<file path="src/rtl/aes_seq_pkg.sv">
// Shared types and widths for the AES block sequencer and its output FIFO.
package aes_seq_pkg;
  localparam int AES_BLK_W = 128;
  localparam int BLK_CNT_W = 16;

  typedef enum logic [1:0] {
    IDLE = 2'd0,
    LOAD = 2'd1,
    WAIT = 2'd2
  } seq_state_e;
endpackage

</file>
<file path="src/rtl/aes_seq_out_fifo.sv">
// Two-entry result FIFO with a combinational head; synchronous active-low reset.
module aes_seq_out_fifo
  import aes_seq_pkg::*;
(
  input  logic                 clk,
  input  logic                 rst,
  input  logic                 push,
  input  logic [AES_BLK_W-1:0] push_data,
  input  logic                 pop,
  output logic [1:0]           count,
  output logic [AES_BLK_W-1:0] head_data
);
  logic [AES_BLK_W-1:0] mem_reg [2];
  logic                 wr_ptr_reg;
  logic                 rd_ptr_reg;
  logic [1:0]           count_reg;
  logic                 do_push;
  logic                 do_pop;

  assign do_pop  = pop && (count_reg != 2'd0);
  // When full, a push is only legal if the head leaves in the same cycle.
  assign do_push = push && ((count_reg != 2'd2) || do_pop);

  for (genvar gi = 0; gi < 2; gi++) begin : g_entry
    always_ff @(posedge clk) begin
      if (!rst) begin
        mem_reg[gi] <= '0;
      end else if (do_push && (wr_ptr_reg == 1'(gi))) begin
        mem_reg[gi] <= push_data;
      end
    end
  end

  always_ff @(posedge clk) begin
    if (!rst) begin
      wr_ptr_reg <= 1'b0;
      rd_ptr_reg <= 1'b0;
      count_reg  <= 2'd0;
    end else begin
      if (do_push) wr_ptr_reg <= ~wr_ptr_reg;
      if (do_pop)  rd_ptr_reg <= ~rd_ptr_reg;
      case ({do_push, do_pop})
        2'b10:   count_reg <= count_reg + 2'd1;
        2'b01:   count_reg <= count_reg - 2'd1;
        default: count_reg <= count_reg;
      endcase
    end
  end

  assign count     = count_reg;
  assign head_data = mem_reg[rd_ptr_reg];
endmodule

</file>
<file path="src/rtl/aes_block_sequencer.sv">
// Sequences one block at a time through an AES core (ld/done) and buffers results.
// Optional WAIT watchdog enabled by defining AES_SEQ_TIMEOUT_EN.
module aes_block_sequencer
  import aes_seq_pkg::*;
#(
  parameter int TIMEOUT_CYCLES = 32
) (
  input  logic                 clk,
  input  logic                 rst,
  input  logic [AES_BLK_W-1:0] key,
  input  logic                 in_valid,
  output logic                 in_ready,
  input  logic [AES_BLK_W-1:0] in_data,
  output logic                 out_valid,
  input  logic                 out_ready,
  output logic [AES_BLK_W-1:0] out_data,
  output logic                 core_ld,
  output logic [AES_BLK_W-1:0] core_key,
  output logic [AES_BLK_W-1:0] core_text,
  input  logic                 core_done,
  input  logic [AES_BLK_W-1:0] core_text_out,
  output logic                 busy,
  output logic [BLK_CNT_W-1:0] blk_cnt,
  output logic                 err
);
  if (TIMEOUT_CYCLES < 2 || TIMEOUT_CYCLES > 255) begin : g_bad_timeout
    $error("TIMEOUT_CYCLES must be in 2..255");
  end

  seq_state_e           state_reg, state_next;
  logic [AES_BLK_W-1:0] key_reg;
  logic [AES_BLK_W-1:0] text_reg;
  logic [BLK_CNT_W-1:0] blk_cnt_reg;
  logic [1:0]           fifo_count;
  logic                 accept;
  logic                 push;
  logic                 pop;
  logic                 timeout_hit;

  // Admission only with a free slot guaranteed for the result; no path from out_ready.
  assign in_ready  = rst && (state_reg == IDLE) && (fifo_count <= 2'd1);
  assign accept    = in_valid && in_ready;
  assign push      = (state_reg == WAIT) && core_done;
  assign out_valid = (fifo_count != 2'd0);
  assign pop       = out_valid && out_ready;

`ifdef AES_SEQ_TIMEOUT_EN
  localparam logic [7:0] TO_LIMIT = 8'(TIMEOUT_CYCLES);
  logic [7:0] to_cnt_reg;
  logic       err_reg;

  // Abort on the WAIT cycle that would bring the counter to the limit; done wins.
  assign timeout_hit = (state_reg == WAIT) && !core_done && ((to_cnt_reg + 8'd1) == TO_LIMIT);

  always_ff @(posedge clk) begin
    if (!rst) begin
      to_cnt_reg <= 8'd0;
      err_reg    <= 1'b0;
    end else begin
      to_cnt_reg <= (state_reg == WAIT) ? to_cnt_reg + 8'd1 : 8'd0;
      if (timeout_hit) err_reg <= 1'b1;
    end
  end

  assign err = err_reg;
`else
  assign timeout_hit = 1'b0;
  assign err         = 1'b0;
`endif

  always_ff @(posedge clk) begin
    if (!rst) begin
      state_reg   <= IDLE;
      key_reg     <= '0;
      text_reg    <= '0;
      blk_cnt_reg <= '0;
    end else begin
      state_reg <= state_next;
      if (accept) begin
        key_reg  <= key;
        text_reg <= in_data;
      end
      if (push) blk_cnt_reg <= blk_cnt_reg + 1'b1;
    end
  end

  always_comb begin
    state_next = state_reg;
    core_ld    = 1'b0;
    case (state_reg)
      IDLE: if (accept) state_next = LOAD;
      LOAD: begin
        core_ld    = 1'b1;
        state_next = WAIT;
      end
      WAIT: if (core_done || timeout_hit) state_next = IDLE;
      default: state_next = IDLE;
    endcase
  end

  aes_seq_out_fifo u_out_fifo (
    .clk       (clk),
    .rst       (rst),
    .push      (push),
    .push_data (core_text_out),
    .pop       (pop),
    .count     (fifo_count),
    .head_data (out_data)
  );

  assign core_key  = key_reg;
  assign core_text = text_reg;
  assign busy      = (state_reg != IDLE);
  assign blk_cnt   = blk_cnt_reg;
endmodule

</file>
<file path="config.mk">
export PLATFORM = ihp-sg13g2
export DESIGN_NAME = aes_block_sequencer
export DESIGN_NICKNAME = d
export VERILOG_FILES = /design/src/rtl/aes_seq_pkg.sv /design/src/rtl/aes_seq_out_fifo.sv /design/src/rtl/aes_block_sequencer.sv
export SDC_FILE = /design/constraint.sdc
export NUM_CORES = 1
export LEC_CHECK = 0
export BUFFER_PORTS_ARGS = -buffer_cell sg13g2_buf_2
export CORE_MARGIN = 20
export CORE_UTILIZATION = 53
export CTS_BUF_LIST = sg13g2_buf_16
export CTS_CLUSTER_DIAMETER = 40
export CTS_CLUSTER_SIZE = 5
export DETAILED_ROUTE_END_ITERATION = 7
export PLACE_DENSITY = 0.8
export SLEW_MARGIN = 20
export SYNTH_ARGS = -nofsm -noshare
export SYNTH_HDL_FRONTEND = slang
export SYNTH_HIERARCHICAL = 1
export SYNTH_SLANG_ARGS = --single-unit
</file>
<file path="constraint.sdc">
create_clock -name clk -period 1.3 [get_ports clk]
set_input_delay 0.26 -clock clk [delete_from_list [all_inputs] [get_ports clk]]
set_output_delay 0.26 -clock clk [all_outputs]
set_load 0.02 [all_outputs]
</file>
==> results.yml, run 1 <==
pwr:
  vdd_drop_max_mv: 45.2
  power_density_nw_per_um2: 782
  leakage_uw: 1.70
  power_uw: 54600
detailed_routing:
  final_antenna_net_count: 0
  via_per_inst: 6.39
  drc: 0
  drt_wl_total_um: 172000
  wl_per_cell_um: 41.2
  dr.pass1.iters: 5
  vias: 26615
  drt_iter0_drc: 3173
status:
  status: "finished with violations"
  violations: "max-fanout violations, negative setup slack"
clock_tree:
  cts_sinks: 535
  cts_root_buffer: "buf_16"
  cts_max_level: 5
  clkTransAtPathRegs_ns: 0.02
  cts_buffers: 170
  tritoncts: "built"
  insertion_delay_ns: 0.41
  cts_max_path_buffers: 4
placement:
  port_buffers: 792
  dpl_cell_area_um2: 57000
  post-dp-hpwl_um: 95000
  pre_cts_slack_ns: -0.210
  gp_congestion: 0.605
sta:
  max_freq_ghz: 0.663
  slew_headroom: 0.893
  fin_crit_ns: 1.51
  worstMarginPinSlew_ns: 0.269
  fanout_violations: 1
  finalMaxSlewViolations: 0
  hold_viol_final: 0
  rsz0062_at_grt: "yes"
  worst_slack_ns: -0.209
  setup_viol: 258
  timing.final.crit_share: 1.16
  skew_ns: 0.0243
floorplan:
  dieArea_um2: 109000
  die_x_um: 330
  core-area_um2: 83200
  pin_count: 794
  dieHeight_um: 330
  nWellTaps: 0
  num_rows: 76
  initial_core_util: 0.536
yosys:
  syn_area_um2: 44600
  yosysSeqAreaShare: 0.588
  synth_area_per_cell_um2: 18.9
  yosys_warnings: 4
  synth_cell_types: 31
  syn-instance-count: 2356
  ys_seq_elements: 535
global_route:
  grt_overflow: 0
  grt_pass1_vias: 23375
  antenna_found_initial: 0
  grt_max_degree: 17
  grt_pass1_wl_um: 204000
  grtUsageTotal: 0.169
worst_setup_path:
  end_kind: "output pin"
  cp.arrival_ns: 1.25
  path_class: "register to output pin"
  cp-start-kind: "register"
  cp_max_fo: 8
  rrSetupSlack_ns: -0.11
  required_ns: 1.04
job:
  maxCapViolations: 0
final_layout:
  num-fill-cells: 2258
  regArea_um2: 26200
  design_area_um2: 69800
  syn2layout_area_growth_pct: 56.6
  nets: 4510
  mostFrequentLayoutCell: "buf_2"
  diodes: 0
  layout_common_cells: "buf_2, tiehi, dfrbpq_1"
  drive_gt1_frac: 0.310
  largest_reg_flops: 256
  multi_input_comb_area_um2: 15400
worst_hold_path:
  min_path_type: "input pin to register"
[path summary, 6_finish.rpt]
check / start / to / depth (start not counted)
hold / removal: core_text_out[72] / u_out_fifo/mem_reg[1][72] / 3
setup reg to reg: state_reg[1] / core_text[124] / 7
setup / recovery: register / out_data[58] / 6
hold reg to reg: u_out_fifo/mem_reg[1][109] / u_out_fifo/mem_reg[1][109] / 2
[critical path, cell delays in order, from the launching register on]
cell and delay (ns):
dfrbpq_2 0.20, buf_8 0.11, buf_8 0.09, buf_2 0.11, nand2_1 0.10, o21ai_1 0.09
buf_2 0.16
[power breakdown]
group | total [uW] | internal, uW | switching (uW)
Sequential | 23100 | 22900 | 197
Combinational | 3540 | 1690 | 1850
Clock | 28000 | 19900 | 8040
[logic make-up (layout without fill, tap and decap cells)]
group                     count (synthesis)  count (layout)  share of synthesized area
muxes                                   259             259                      0.105
buffers and inverters                   312            1591                     0.0713
AOI/OAI and AO/OA                       403             403                     0.0821
DFF                                     535             535                      0.588
other                                     3             536                   0.000488
and+or+nand+nor                         834             834                      0.150
xor gates and xnor gates                 10              10                    0.00326
[metrics by stage]
stage          instances   util  hold slack (ns)  setup TNS [ns]
6_report            4168  0.840           0.0486          -17.66
4_1_cts             4119  0.809         0.000261          -19.73
3_5_place_dp        3822  0.685            0.286          -47.99
5_1_grt             4168  0.840          -0.0118          -54.93
2_1_floorplan       2889      -            0.272               0
3_3_place_gp        3822  0.685            0.281          -32.77
[repair_timing]
action	in CTS	in global routing
endpoints found under the hold margin	102	29
endpoints found under the setup margin	333	443
hold buffers	69	18
resized for setup	111	211
setup buffers	9	31
pin swaps	68	34
[area by class of cell]
cell class	instances	share of cell area
clock buffers	177	0.115
clock inverters	42	0.00416
inverters	140	0.0110
multi-input cells	1506	0.221
flip-flops and latches	535	0.375
tie cells	536	0.0557
repair buffers	1232	0.218
[synth_stat cells]
master	count	share of area
buf_16	1	0.0010
or2_1	3	0.00061
mux2_1	258	0.10
or3_1	5	0.0014
tielo	1	0.00016
buf_4	20	0.0065
or4_1	2	0.00065
inv_4	1	0.00024
nand4_1	5	0.0012
buf_1	74	0.012
a21oi_1	9	0.0018
mux2_2	1	0.00045
inv_1	139	0.017
buf_2	19	0.0039
nor2b_1	2	0.00041
xnor2_1	10	0.0033
nor4_2	1	0.00049
and4_1	1	0.00033
nand2b_1	3	0.00061
nor4_1	1	0.00024
tiehi	2	0.00033
nor2_1	18	0.0029
o21ai_1	393	0.080
and2_1	261	0.053
nand3_1	10	0.0020
nand3b_1	3	0.00085
nor3_1	4	0.00081
a21oi_2	1	0.00033
nand2_1	515	0.084
buf_8	58	0.031
dfrbpq_1	535	0.59
[metal layers]
metal   vias to the layer above  GRT usage  wire length [um]
Metal1                    11168          -                 -
Metal2                    12964      0.428             82300
Metal3                     2386      0.242             65100
Metal4                       97     0.0259             23100
Metal5                        -    0.00136              1140
Note: power is estimated with default switching activity, not from simulation.
==> run 2, diff against run 1 <==
Settings changed: ABC_AREA set to 1, CORE_UTILIZATION 53 to 52, PLACE_DENSITY 0.8 to 0.79.
==> run 2 against run 1 <==
  * The flow still finishes with violations (max-fanout violations, negative setup slack)
  * Register-to-register slack got worse by 0.36 ns
  * Largest cell class unchanged
  * Critical path type is now register to register
  * Sequential share of layout area decreased by 2.0 points
  * First-iteration DRC count is 11% higher
  * Combinational power is 31% higher
==> results.yml, run 2 <==
final_layout:
  finalNonFillerCells: 4241
  mostFrequentLayoutCell: "buf_2"
  layout_common_cells: "buf_2, tiehi, dfrbpq_1"
  nets: 4589
  syn2layout_area_growth_pct: 69.8
  diodes: 0
  largest_reg_flops: 256
  drive_gt1_frac: 0.358
sta:
  skew_ns: 0.0294
  timing.final.crit_share: 1.36
  fin_crit_ns: 1.77
  slew_headroom: 0.890
  rsz0062_at_grt: "yes"
  finalMaxSlewViolations: 0
  tns_ns: -74.78
  worstMarginPinSlew_ns: 0.276
  worst_slack_ns: -0.470
  fanout_violations: 1
  setup_viol: 586
  hold_viol_final: 0
  max_freq_ghz: 0.565
worst_setup_path:
  crit_buf_inv: 3
  crit_family: "simple AND/OR/NAND/NOR gates"
  required_ns: 1.57
  critical_path_cell_count: 12
  cp.arrival_ns: 2.04
  cp_slowest_stage_delay_ns: 0.19
  path_class: "register to register"
  crit_chain: "inv_4 > nand3_1 > buf_2 > nor2_2 > nand4_1 > nor3_2 > nand4_1 > buf_2 > nor3_2 > nand3_1 > nand2_1 > nor2b_2"
  crit_slowest_cell: "dfrbpq_2"
  cp_max_fo: 4
  end_kind: "register"
  cp-start-kind: "register"
  reg2regPathDepth: 12
placement:
  post-dp-hpwl_um: 98800
  gp_congestion: 0.642
  port_buffers: 792
  dp_cells: 3885
  pre_cts_slack_ns: -0.337
worst_hold_path:
  hold_depth: 3
  min_path_type: "input pin to register"
floorplan:
  core-area_um2: 81800
  num_rows: 75
  initial_core_util: 0.531
  dieHeight_um: 329
  dieArea_um2: 108000
  die_x_um: 329
  pin_count: 794
  nWellTaps: 0
yosys:
  synth_top_cell_by_area: "dfrbpq_1"
  yosysMostFrequentCell: "dfrbpq_1"
  synth_cell_types: 29
  ys_top_cells_by_count: "dfrbpq_1, o21ai_1, inv_1"
  synth_area_per_cell_um2: 18.4
  syn_area_um2: 43400
  syn-instance-count: 2356
  yosys-top-cells-area: "dfrbpq_1, o21ai_1, a21oi_1, mux2_1, inv_1"
  yosys_most_used_dff: "dfrbpq_1"
  yosysTopAreaCellShare: 0.603
  ys_seq_elements: 535
  yosysSeqAreaShare: 0.603
  yosys_warnings: 4
detailed_routing:
  via_per_inst: 6.87
  drt_wl_total_um: 195000
  drt_iter0_drc: 3531
  dr.pass1.iters: 5
  vias: 29135
  drc: 0
  final_antenna_net_count: 0
  wl_per_cell_um: 46.1
global_route:
  grt_pass1_wl_um: 211000
  grt_max_degree: 17
  antenna_found_initial: 0
  grtUsageTotal: 0.176
  grt_overflow: 0
  grt_pass1_vias: 24387
clock_tree:
  cts_max_path_buffers: 4
  tritoncts: "built"
  insertion_delay_ns: 0.41
  cts_sinks: 535
  clkTransAtPathRegs_ns: 0.02
  cts_root_buffer: "buf_16"
  cts_buffers: 172
  cts_max_level: 5
pwr:
  p_comb_frac: 0.082
  p_sw_frac: 0.198
  power_frac_seq: 0.418
  vdd_drop_max_mv: 11.2
  clockPowerShare: 0.500
  switchingPower_uw: 11100
  p_int_uw: 45100
  leakage_uw: 1.56
  power_density_nw_per_um2: 762
status:
  status: "finished with violations"
  violations: "max-fanout violations, negative setup slack"
job:
  maxCapViolations: 0
-- run 2: cell count changes after synthesis, sizes merged, moves of 5 or more --
cell / change
a21oi: +249
nand3: +125
mux2: -131
nor3: +15
and2: -258
nand2: -371
xnor2: -9
nor2: +5
inv: +267
o21ai: +123
or3: -5
-- run 2: tightest hold or removal path: stages --
cell	delay [ns]
buf_2	0.06
inv_1	0.04
o21ai_1	0.06
-- run 2: final timing paths --
check	slack, ns	to	start
min	0.06	u_out_fifo/mem_reg[0][16]	core_text_out[16]
max	-0.47	blk_cnt[15]	state_reg[0]
min reg2reg	0.29	register	u_out_fifo/rd_ptr_reg
max reg2reg	-0.47	blk_cnt[15]	state_reg[0]
-- run 2: final cells by class --
cell class              count  area, um2
flip-flops and latches    535      26200
repair buffers           1312      20300
multi-input cells        1236      12800
clock buffers             177       8030
fillers                  1532       8020
tie cells                 536       3890
inverters                 407       2260
clock inverters            38        247
-- run 2: layer usage --
layer   wire, um  track usage  up-vias
Metal1         -            -    11428
Metal2     90400        0.454    14279
Metal3     68600        0.234     3282
Metal4     34800       0.0392      146
Metal5      1660      0.00272        -
-- run 2: per-stage QoR --
step / hold WS, ns / power [uW] / util / area, um2
3_5_place_dp: 0.274 / 26600 / 0.690 / 56400
6_report: 0.0609 / 56200 / 0.902 / 73800
3_3_place_gp: 0.271 / 26500 / 0.689 / 56400
2_1_floorplan: 0.263 / 25000 / - / 47400
5_1_grt: -0.0405 / 56900 / 0.902 / 73800
4_1_cts: 0.000606 / 53900 / 0.828 / 67800
-- run 2: repair_timing --
action                                 in CTS  in global routing
setup buffers                              47                113
resized for setup                         279                447
pin swaps                                  31                110
hold buffers                                0                  4
setup endpoints to repair                 380                631
endpoints found under the hold margin       0                  4
-- run 2: cells by family (layout without fill, tap and decap cells) --
logic type	Yosys count	after routing	share of synthesized area
and+or+nand+nor	332	332	0.0719
xor gates and xnor gates	1	1	0.000334
other	3	536	0.000501
AOI/OAI and AO/OA	775	775	0.162
muxes	128	128	0.0535
DFF	535	535	0.603
buffers and inverters	582	1934	0.108
-- run 2: power by group through the flow --
stage / combinational [uW] / sequential (uW) / clock (uW)
after detailed placement: 3050 / 23600 / 0
after global placement: 2990 / 23500 / 0
after global routing: 4780 / 23500 / 28600
final: 4630 / 23500 / 28100
after CTS: 3400 / 23400 / 27100
after floorplan: 1170 / 23800 / 0
==> run 3, diff against run 2 <==
Settings changed: BUFFER_PORTS_ARGS -buffer_cell sg13g2_buf_2 to not set, CORE_UTILIZATION 52 to 60, DONT_BUFFER_PORTS set to 1, PLACE_DENSITY 0.79 to 0.77.
==> run 3 against run 2 <==
  * Flip-flop and latch count unchanged
  * Die area decreased by 12%
  * Design area shrank 14%
  * Setup slack gained 0.16 ns
  * The flow still finishes with violations (max-fanout violations, negative setup slack)
  * Via count decreased by 12%
  * Combinational power shrank 40%
  * Maximum frequency rose by 10%
  * Worst hold slack lost 0.037 ns
==> results.yml, run 3 (synthesized netlist as in run 2, its figures left out) <==
placement:
  gp_congestion: 0.641
  post-dp-hpwl_um: 86800
  port_buffers: 0
clock_tree:
  insertion_delay_ns: 0.39
  cts_max_path_buffers: 4
  cts_buffers: 166
  cts_sinks: 535
  clkTransAtPathRegs_ns: 0.02
  cts_root_buffer: "buf_16"
  cts_max_level: 5
  tritoncts: "built"
worst_setup_path:
  required_ns: 1.53
  crit_top_cell: "nor2_2"
  end_kind: "register"
  cp-start-kind: "register"
  cp_slowest_stage_delay_ns: 0.19
  path_class: "register to register"
  rrSetupSlack_ns: -0.31
  crit_slowest_cell: "dfrbpq_2"
  crit_chain: "inv_4 > nand3_1 > nor2_2 > nand4_1 > buf_2 > nor3_2 > nand4_1 > buf_2 > buf_1 > nor2_2 > and2_2 > nor2_2 > nor3_1"
  cp.arrival_ns: 1.84
  cp_max_fo: 3
sta:
  rsz0062_at_grt: "yes"
  fin_crit_ns: 1.61
  finalMaxSlewViolations: 0
  worstMarginPinSlew_ns: 0.569
  timing.final.crit_share: 1.23
  max_freq_ghz: 0.623
  skew_ns: 0.0143
  hold_slack_ns: 0.0234
  hold_viol_final: 0
  worst_slack_ns: -0.305
  fanout_violations: 4
  slew_headroom: 0.773
  setup_viol: 425
pwr:
  p_sw_frac: 0.193
  p_comb_frac: 0.051
  power_uw: 54700
  p_int_uw: 44200
  switchingPower_uw: 10600
  vdd_drop_max_mv: 17.9
  leakage_uw: 1.30
  clockPowerShare: 0.510
  power_density_nw_per_um2: 860
  power_frac_seq: 0.439
global_route:
  grtUsageTotal: 0.194
  grt_overflow: 0
  grt_max_degree: 394
  grt_pass1_wl_um: 204000
  antenna_found_initial: 0
  grt_pass1_vias: 22303
final_layout:
  syn2layout_area_growth_pct: 46.6
  nets: 3835
  diodes: 0
  layout_common_cells: "tiehi, dfrbpq_1, o21ai_1"
  num-fill-cells: 1337
  drive_gt1_frac: 0.212
  mostFrequentLayoutCell: "tiehi"
  largest_reg_flops: 256
floorplan:
  initial_core_util: 0.611
  nWellTaps: 0
  core-area_um2: 71100
  pin_count: 794
  die_x_um: 309
  dieArea_um2: 95500
  num_rows: 70
  dieHeight_um: 309
job:
  maxCapViolations: 0
detailed_routing:
  dr.pass1.iters: 5
  drt_wl_total_um: 173000
  drt_iter0_drc: 4012
  via_per_inst: 7.38
  drc: 0
  final_antenna_net_count: 0
  vias: 25762
  wl_per_cell_um: 49.6
status:
  status: "finished with violations"
  violations: "max-fanout violations, negative setup slack"
worst_hold_path:
  min_path_type: "input pin to register"
[run 3: critical path: cells and delay by family, from the launching register on]
kind | cells | cell delay (ns)
buffers and inverters | 4 | 0.35
flip-flops | 1 | 0.19
AND/OR/NAND/NOR | 9 | 0.94
[run 3: final cells by class]
| cell class | instances | area, um2 | area share |
|---|---|---|---|
| clock inverter | 34 | 214 | 0.00336 |
| tie | 536 | 3890 | 0.0611 |
| multi-input combinational | 1236 | 13000 | 0.205 |
| sequential | 535 | 26200 | 0.412 |
| clock buffer | 177 | 8030 | 0.126 |
| inverter | 407 | 2260 | 0.0355 |
| timing repair buffer | 564 | 10000 | 0.157 |
[run 3: through the flow]
stage,util,TNS [ns],instance area (um2),setup WS [ns],instances
final,0.895,-40.50,63700,-0.305,3489
after detailed placement,0.674,-67.35,47900,-0.298,2999
after CTS,0.862,-22.65,61300,-0.178,3448
after global placement,0.674,-58.19,47900,-0.230,2998
after global routing,0.895,-75.69,63700,-0.478,3489
after floorplan,-,-0.358,47400,-0.136,2889
[run 3: worst paths after layout]
kind / depth (start not counted) / from / end
worst min-delay path: 2 / rst / u_out_fifo/mem_reg[0][107]
worst max register to register: 13 / state_reg[0] / blk_cnt[13]
worst min register to register: 2 / u_out_fifo/mem_reg[1][39] / u_out_fifo/mem_reg[1][39]
worst max-delay path: 13 / state_reg[0] / blk_cnt[13]
[run 3: power by group through the flow]
stage	Sequential (uW)	Clock [uW]	Combinational (uW)
CTS	23900	26900	1950
detailed placement	24100	0	1400
floorplan	23800	0	1170
finish	24000	27900	2800
global placement	24100	0	1340
global route	24000	28400	2930
[run 3: per-layer routing]
metal	global-route usage	wire length [um]	share of wire
Metal5	0.00593	2560	0.015
Metal4	0.0471	30300	0.17
Metal3	0.259	63300	0.37
Metal2	0.491	77100	0.45
[run 3: what timing repair did]
action | in CTS | in global routing
resized for setup | 249 | 265
endpoints found under the hold margin | 294 | 11
pin swaps | 8 | 69
endpoints found under the setup margin | 401 | 659
gates cloned | 0 | 2
setup buffers | 33 | 33
hold buffers | 207 | 5
